### src/rtl/pipe_regfile_sb.sv
// Decode-stage register file with NUM_RD async read ports, one sync write port and a
// per-register in-flight scoreboard. Define RF_BYPASS_EN for same-cycle write-through.
module pipe_regfile_sb #(
   parameter int DATA_W = 32,
   parameter int ADDR_W = 5,
   parameter int NUM_RD = 2,
   parameter int PEND_W = 2
) (
   input  logic                     Clk,
   input  logic                     Reset_n,
   input  logic [NUM_RD*ADDR_W-1:0] RA,
   output logic [NUM_RD*DATA_W-1:0] RD,
   output logic [NUM_RD-1:0]        RPend,
   input  logic                     WE3,
   input  logic [ADDR_W-1:0]        A3,
   input  logic [DATA_W-1:0]        WD3,
   input  logic                     Retire,
   input  logic                     IssueValid,
   input  logic [ADDR_W-1:0]        IssueAddr,
   output logic                     IssueReady,
   input  logic                     Flush,
   output logic                     SbErr
);

   localparam int DEPTH = 2 ** ADDR_W;
   localparam logic [PEND_W-1:0] CNT_MAX = '1;
   localparam logic [PEND_W-1:0] CNT_ONE = PEND_W'(1);

   logic [DATA_W-1:0] r_mem [DEPTH];
   logic [PEND_W-1:0] r_cnt [DEPTH];
   logic [PEND_W-1:0] w_cntNext [DEPTH];
   logic              r_sbErr;

   logic w_ret;
   logic w_issue;
   logic w_retHitsIssue;
   logic w_err;

   assign w_ret          = WE3 && Retire && (A3 != '0);
   assign w_retHitsIssue = w_ret && (A3 == IssueAddr);
   // A retire to the saturated register frees a slot in the same cycle.
   assign IssueReady     = !((r_cnt[IssueAddr] == CNT_MAX) && !w_retHitsIssue);
   assign w_issue        = IssueValid && IssueReady && (IssueAddr != '0) && !Flush;
   assign w_err          = w_ret && (r_cnt[A3] == '0) && !Flush;
   assign SbErr          = r_sbErr;

   always_ff @(posedge Clk or negedge Reset_n) begin
      if (!Reset_n) begin
         for (int r = 0; r < DEPTH; r++) begin
            r_mem[r] <= '0;
         end
      end else if (WE3 && (A3 != '0)) begin
         r_mem[A3] <= WD3;
      end
   end

   always_comb begin
      for (int r = 0; r < DEPTH; r++) begin
         w_cntNext[r] = r_cnt[r];
         if (Flush) begin
            w_cntNext[r] = '0;
         end else if (r != 0) begin
            if (w_issue && (IssueAddr == ADDR_W'(r)) && !(w_ret && (A3 == ADDR_W'(r)))) begin
               w_cntNext[r] = r_cnt[r] + CNT_ONE;
            end else if (w_ret && (A3 == ADDR_W'(r)) &&
                         !(w_issue && (IssueAddr == ADDR_W'(r))) &&
                         (r_cnt[r] != '0)) begin
               w_cntNext[r] = r_cnt[r] - CNT_ONE;
            end
         end
      end
   end

   always_ff @(posedge Clk or negedge Reset_n) begin
      if (!Reset_n) begin
         for (int r = 0; r < DEPTH; r++) begin
            r_cnt[r] <= '0;
         end
      end else begin
         for (int r = 0; r < DEPTH; r++) begin
            r_cnt[r] <= w_cntNext[r];
         end
      end
   end

   always_ff @(posedge Clk or negedge Reset_n) begin
      if (!Reset_n) begin
         r_sbErr <= 1'b0;
      end else if (w_err) begin
         r_sbErr <= 1'b1;
      end
   end

   for (genvar p = 0; p < NUM_RD; p++) begin : g_rd
      logic [ADDR_W-1:0] w_ra;
      assign w_ra = RA[p*ADDR_W +: ADDR_W];
`ifdef RF_BYPASS_EN
      logic w_hit;
      assign w_hit = WE3 && (A3 == w_ra);
      assign RD[p*DATA_W +: DATA_W] = (w_ra == '0) ? '0 : (w_hit ? WD3 : r_mem[w_ra]);
      // Final retire forwards its data now, so the pending flag drops a cycle early.
      assign RPend[p] = (r_cnt[w_ra] != '0) &&
                        !(w_ret && (A3 == w_ra) && (r_cnt[w_ra] == CNT_ONE));
`else
      assign RD[p*DATA_W +: DATA_W] = (w_ra == '0) ? '0 : r_mem[w_ra];
      assign RPend[p] = (r_cnt[w_ra] != '0);
`endif
   end

endmodule

### config.mk
export PLATFORM = asap7
export DESIGN_NAME = pipe_regfile_sb
export DESIGN_NICKNAME = d
export VERILOG_FILES = /design/src/rtl/pipe_regfile_sb.sv
export SDC_FILE = /design/constraint.sdc
export NUM_CORES = 2
export LEC_CHECK = 0
export BUFFER_PORTS_ARGS = -buffer_cell BUFx4_ASAP7_75t_R
export CAP_MARGIN = 10
export CORE_UTILIZATION = 63
export CORNER = BC
export CTS_BUF_LIST = BUFx2_ASAP7_75t_R
export DETAILED_ROUTE_END_ITERATION = 8
export PLACE_DENSITY = 0.79
export SLEW_MARGIN = 25
export SYNTH_ARGS = -nofsm -noshare
export SYNTH_HDL_FRONTEND = slang
export SYNTH_SLANG_ARGS = --single-unit
### constraint.sdc
# times in ps, capacitances in fF
create_clock -name Clk -period 340 [get_ports Clk]
set_input_delay 17 -clock Clk [delete_from_list [all_inputs] [get_ports Clk]]
set_output_delay 17 -clock Clk [all_outputs]
set_load 1 [all_outputs]
# After elaboration in Yosys (flattened, before gate mapping)
# Cells that the tools add are included.
[classes]
bitwise = 4
order_cmp = 5
n_reduce_logical = 300
mux = 116
n_eq_ne = 64
addsub = 62
[op_table]
columns = ["operator", "n"]
rows = [
  ["$bwmux W1024", 1],
  ["$bmux W32 S5", 2],
  ["$mux W32", 7],
  ["$mux W2", 101],
  ["$logic_and A1 B1 Y1", 166],
  ["$demux W32 S5", 1],
  ["$eq A5 B5 Y1 const B", 32],
  ["$reduce_bool A3 Y1", 31],
  ["$eq A5 B4 Y1 const B", 16],
  ["$reduce_bool A2 Y1", 33],
  ["$logic_not A1 Y1", 65],
  ["$add A2 B1 Y2 const B", 31],
  ["$sub A2 B1 Y2 const B", 31],
  ["$bmux W2 S5", 4],
  ["$eq A5 B3 Y1 const B", 8],
  ["$ge A6 B6 Y1 const B", 4],
  ["$not A5 Y6", 4],
  ["$eq A5 B2 Y1 const B", 4],
  ["$eq A5 B1 Y1 const B", 2],
  ["$logic_not A5 Y1", 2],
  ["$reduce_bool A5 Y1", 2],
  ["$lt A6 B1 Y1 const B", 1],
  ["$eq A5 B5 Y1", 1],
  ["$eq A2 B2 Y1 const B", 1],
  ["$logic_not A2 Y1", 1],
]
[totals]
regBits = 1087
output_inout_bits = 68
inputBits = 58
word_cells = 615

# Longest topological paths before layout
[depth]
depth_word = 17
ltp_mapped = 12

# Least setup slack after synthesis
# Ideal clock, no wire load.
[synth_path]
path_type = "input port to flip-flop"
start = "input IssueAddr[2]"
end = "register r_cnt[16] (netlist bit)"
required_time_ps = 325.3
t_arrival_ps = 240.6
setup_time_ps = 14.7
setup_slack_ps = 84.6
stages = 10
cell_sequence = "BUFx2 NOR2x2 AND3x1 AOI221x1 AND4x1 AOI211x1 BUFx6f AO21x1 AND5x1 OA31x2"
[synth_via]
elab_chain_cells = 15
[synth_rtl]
columns = ["item", "line", "text"]
rows = [
  ["start, declared", "19", "input logic [ADDR_W-1:0] IssueAddr,"],
  ["$not A5 Y6 (not written as such)", "42", "assign IssueReady = !((r_cnt[IssueAddr] == CNT_MAX) && !w_retHitsIssue);"],
  ["$bmux W2 S5", "42", ""],
  ["$mux W2 (not written as such) (2 in series)", "42", ""],
  ["$eq A2 B2 Y1", "42", ""],
  ["$logic_and A1 B1 Y1", "42", ""],
  ["$logic_not A1 Y1", "42", ""],
  ["$logic_and A1 B1 Y1 (3 in series)", "43", "assign w_issue = IssueValid && IssueReady && (IssueAddr != '0) && !Flush;"],
  ["$logic_and A1 B1 Y1 (*)", "63, 66", ""],
  ["$logic_not A1 Y1", "66", "!(w_issue && (IssueAddr == ADDR_W'(r))) &&"],
  ["$logic_and A1 B1 Y1", "65", "end else if (w_ret && (A3 == ADDR_W'(r)) &&"],
  ["$logic_and A1 B1 Y1", "66", ""],
  ["$reduce_bool A3 Y1 (no source line)", "--", ""],
  ["end signal, assigned by index", "81", "r_cnt[r] <= w_cntNext[r];"],
  ["end, declared", "30", "logic [PEND_W-1:0] r_cnt [DEPTH];"],
]
# Every way passes the cells marked *; elsewhere a longest branch is shown, timed or not. The select of a mux whose other input is x is not followed.
# A chain may end at the register's enable or synchronous reset.

# Final worst setup path
[layout_path]
start = "register r_cnt[43] (netlist bit)"
end = "output RPend[0]"
[layout_via]
elab_chain_cells = 4
[layout_rtl]
columns = ["item", "line", "text"]
rows = [
  ["$bmux W2 S5", "106", "assign RPend[p] = (r_cnt[w_ra] != '0);"],
  ["$mux W2 (not written as such) (2 in series)", "106", ""],
  ["$reduce_bool A2 Y1", "106", ""],
  ["end, declared", "13", "output logic [NUM_RD-1:0] RPend,"],
]
# No other way between the ends. The select of a mux whose other input is x is not followed.

==> results.txt <==
----------------------------------------------------
[Power]
  Share of power burned in the clock network ... 19.2%
  Internal power ... 9.693 mW
  PwrDens ... 13310 nW/um2
  Net Switching ... 5.296 mW
  Flop pwr share ... 45.0%
  Pwr Total ... 14.99 mW
  Worst IR Drop VDD ... 0.004411 V
  Switching fraction of total power ... 35.33%
  Logic pwr share ... 35.9%
  Leakage ... 589.7 nW

[Timing]
  Unrepaired setup endpoints after global routing ... yes
  Final-report hold violation count ... 0
  Post-layout worst setup margin ... -9.812 ps
  Final hold slack ... 14.71 ps
  Worst Max-Slew Pin Slew ... 196.5 ps
  Timing-limited maximum frequency ... 2859 MHz
  Relative slew margins ... 38.58%
  Pins Over Slew Limit ... 0
  Final setup violation count ... 2
  Final Cycle Share ... 102.9%
  Final Critical Period ... 349.8 ps
  Summed negative setup slack over all endpoints ... -10.62 ps
  Clock Skews ... 11.01 ps

[Setup path]
  Kind of start point of the critical path ... register
  R2r worst-path depth ... 14
  Critical Path Sink ... RPend[0]
  RR Endpoint ... r_cnt[57]
  Required @ worst endpoint ... 323 ps
  Worst setup path class ... register to primary output
  Highest fanout seen on the critical path ... 3
  Crit. Startpoint ... r_cnt[43]
  Launch instance of the worst register-to-register path ... r_cnt[42]
  Setup slack of the most critical reg-to-reg path ... 18 ps
  Sort of element at the end of the critical path ... primary output
  Worst path arrival time ... 333 ps

[Global routing]
  Largest net degree at the start of global routing ... 120
  Global router's overall resource usage ... 19.30%
  Via count of the first global-routing pass ... 72310
  Overall overflow remaining after global route ... 0
  Wire length of the first global-routing pass ... 42470 um

[Cells and area]
  Final cell count without fillers ... 9843
  End-of-flow core utilization ... 70.23%
  Multi-input gate area ... 533.6 um2
  Fraction of final layout cells sized beyond drive strength 1 ... 28.18%
  Storage cell area ... 399.9 um2
  Post-layout net count ... 9406
  Antenna Diode Count ... 0
  Area growth syn-to-layout ... 10.79%
  Layout fillers ... 8401

[Yosys]
  Synth top area share ... 39.35%
  Most frequently used cell type in the post-synthesis netlist ... AO21x1_ASAP7_75t_R
  Yosys warning count ... 1
  Share of async-settable or async-resettable flops after synthesis ... 100.0%
  Syn Area/Cell ... 0.1274 um2
  Synth Register Bits ... 1055
  Most area-hungry cell type in the Yosys netlist ... DFFASRHQNx1_ASAP7_75t_R
  Gate count of the mapped netlist ... 7979
  Register area share after synthesis ... 39.35%
  Largest cells by area after synthesis ... DFFASRHQNx1_ASAP7_75t_R, OA211x2_ASAP7_75t_R, AO21x1_ASAP7_75t_R
  Post-synthesis cell area ... 1016 um2
  Top post-synthesis cells by count ... AO21x1_ASAP7_75t_R, DFFASRHQNx1_ASAP7_75t_R, NAND2x1_ASAP7_75t_R
  Unique masters post-synth ... 41
  Leading register cell type out of synthesis ... DFFASRHQNx1_ASAP7_75t_R

[Outcome]
  Failing checks ... negative setup slack
  Outcome ... finished, violations left

[Floorplan]
  Die Outline Area ... 1778 um2
  Horizontal extent of the die ... 42.16 um
  Vert. Die Dim ... 42.16 um
  Std-Cell Rows ... 148
  Starting utilization of the core area ... 63.39%
  Top-Level Pins ... 126
  Area of the core ... 1603 um2

[Clocking]
  H-tree Lvls ... 4
  CTS buffer count ... 182
  CTS Sinks ... 1055
  Clock network latency to the later pin of the worst-skew pair ... 118 ps
  Clock tree from TritonCTS ... done
  Clock transition time at the flip-flop clock pins of the worst setup and hold paths ... 19 ps
  CTS Buffer Depth ... 3
  Master cell of the clock root buffer ... BUFx2_ASAP7_75t_R

[Worst hold path]
  Hold/Removal Path Class ... primary input to register
  Worst Min Path Start ... WD3[25]

[Placement]
  Number of buffers inserted by port buffering ... 125
  Weighted congestion reported at the end of routability-driven placement ... 0.6146
  Placed wire-length estimate ... 18320 um
  Count of placed standard cells including taps ... 9030

[Route]
  Routed M2 length ... 7953 um
  Final routed DRC violation total ... 0
  Average detailed-routed wire length per instance ... 2.992 um
  Post-DRT Antenna Nets ... 0
  1st-iter DRT viols ... 2761
  Wire length reported by the detailed router ... 29450 um
  Length of routed M4 wiring ... 6278 um
  Via count ... 84250
  Via density per instance ... 8.560
  Wire length on M3 ... 14380 um
  First-pass detailed-route iteration total ... 6

[Run]
  Number of maximum-capacitance constraint violations ... 0

----------------------------------------------------
worst min-delay path by stage:
stage | endpoint | slack [ps] | cells past startpoint
after CTS | r_mem[543] | 0.8 | 7
after global placement | r_mem[325] | 24 | 1
after floorplan | SbErr | 0.1 | 0
after detailed placement | r_mem[261] | 24 | 1
final | r_mem[505] | 15 | 7
after global routing | r_mem[269] | 1 | 7
power by group through the flow:
| stage | registers [mW] | clock network (mW) | logic (mW) |
|---|---|---|---|
| floorplan | 6.76 | 0 | 4.26 |
| global placement | 6.86 | 0 | 4.78 |
| detailed placement | 6.88 | 0 | 4.85 |
| CTS | 6.75 | 2.84 | 5.07 |
| global route | 6.79 | 3.02 | 5.56 |
| finish | 6.74 | 2.88 | 5.37 |
sequential cells by signal, indices dropped and copies added (netlist names):
| register | cells |
|---|---|
| r_cnt | 62 |
| r_mem | 992 |
| SbErr | 1 |
routing by layer:
metal,up-vias,share of wire [%],GRT usage [%]
M5,20,2.8,3.566
M3,9145,49,39.62
M2,45240,27,44.51
M4,839,21,7.311
M1,29010,-,-
M7,-,0.010,0
M6,4,0.082,0
kinds of logic after synthesis:
| group | Yosys count | share of synthesized area (%) |
|---|---|---|
| and+or+nand+nor | 2879 | 24.90 |
| AOI/OAI and AO/OA | 2670 | 27.41 |
| buffers and inverters | 1369 | 8.245 |
| DFF | 1055 | 39.35 |
| xor gates and xnor gates | 5 | 0.07891 |
| other | 1 | 0.004304 |
through the flow:
step | cell area (um2) | setup slack (ps)
finish | 1126 | -9.812
CTS | 1113 | -17.79
detailed placement | 1062 | 24.86
global placement | 1062 | 29.49
floorplan | 1062 | 84.63
global route | 1126 | -28.39
timing repair:
item	in CTS	in global routing
setup endpoints to repair	16	55
hold buffers	294	14
hold endpoints to repair	2110	50
pin swaps	15	101
setup buffers	75	121
cloned	0	1
final cells by class:
| type | count | area share [%] |
|---|---|---|
| Clock buffer | 262 | 1.696 |
| Clock inverter | 46 | 0.2577 |
| Inverter | 566 | 2.220 |
| Multi-Input combinational cell | 5554 | 47.39 |
| Sequential cell | 1055 | 35.52 |
| Tap cell | 371 | 0.9609 |
| Tie cell | 1055 | 4.099 |
| Timing Repair Buffer | 934 | 7.854 |
worst max-delay path: stages, from the launching register on:
cell	delay [ps]
DFFASRHQNx1_ASAP7_75t_R	54
NAND2x1_ASAP7_75t_R	17
OR2x2_ASAP7_75t_R	20
OA211x2_ASAP7_75t_R	25
OR3x1_ASAP7_75t_R	20
OA211x2_ASAP7_75t_R	25
OR3x1_ASAP7_75t_R	23
OA21x2_ASAP7_75t_R	16
BUFx6f_ASAP7_75t_R	13
cells in the final DEF, fill, tap and decap left out, types with 7 or more instances in the layout:
| master | Yosys | final |
|---|---|---|
| AND2x2_ASAP7_75t_R | 127 | 125 |
| OR4x1_ASAP7_75t_R | 16 | 16 |
| NOR2x1_ASAP7_75t_R | 1033 | 1033 |
| AO221x1_ASAP7_75t_R | 12 | 12 |
| INVx3_ASAP7_75t_R | 0 | 8 |
| OA21x2_ASAP7_75t_R | 175 | 175 |
| AND5x1_ASAP7_75t_R | 10 | 8 |
| BUFx3_ASAP7_75t_R | 7 | 386 |
| AOI221x1_ASAP7_75t_R | 28 | 28 |
| NAND2x1_ASAP7_75t_R | 1046 | 1042 |
| OR2x2_ASAP7_75t_R | 70 | 70 |
| AND4x2_ASAP7_75t_R | 0 | 9 |
| AND4x1_ASAP7_75t_R | 25 | 16 |
| OR3x1_ASAP7_75t_R | 424 | 424 |
| AO32x1_ASAP7_75t_R | 70 | 70 |
| BUFx4f_ASAP7_75t_R | 2 | 25 |
| TIEHIx1_ASAP7_75t_R | 1 | 1055 |
| AO21x1_ASAP7_75t_R | 1254 | 1248 |
| INVx1_ASAP7_75t_R | 565 | 554 |
| BUFx4_ASAP7_75t_R | 0 | 77 |
| OA211x2_ASAP7_75t_R | 976 | 976 |
| AND3x1_ASAP7_75t_R | 123 | 111 |
| AOI21x1_ASAP7_75t_R | 35 | 35 |
| AO22x1_ASAP7_75t_R | 25 | 25 |
| DFFASRHQNx1_ASAP7_75t_R | 1055 | 1055 |
| BUFx2_ASAP7_75t_R | 790 | 570 |
| AND3x2_ASAP7_75t_R | 0 | 12 |
| INVx2_ASAP7_75t_R | 1 | 45 |
| AO21x2_ASAP7_75t_R | 1 | 7 |
| AOI211x1_ASAP7_75t_R | 20 | 20 |
| OAI21x1_ASAP7_75t_R | 42 | 42 |
| BUFx6f_ASAP7_75t_R | 4 | 129 |
| OA31x2_ASAP7_75t_R | 8 | 8 |
Power figures use the tool's default switching activity.
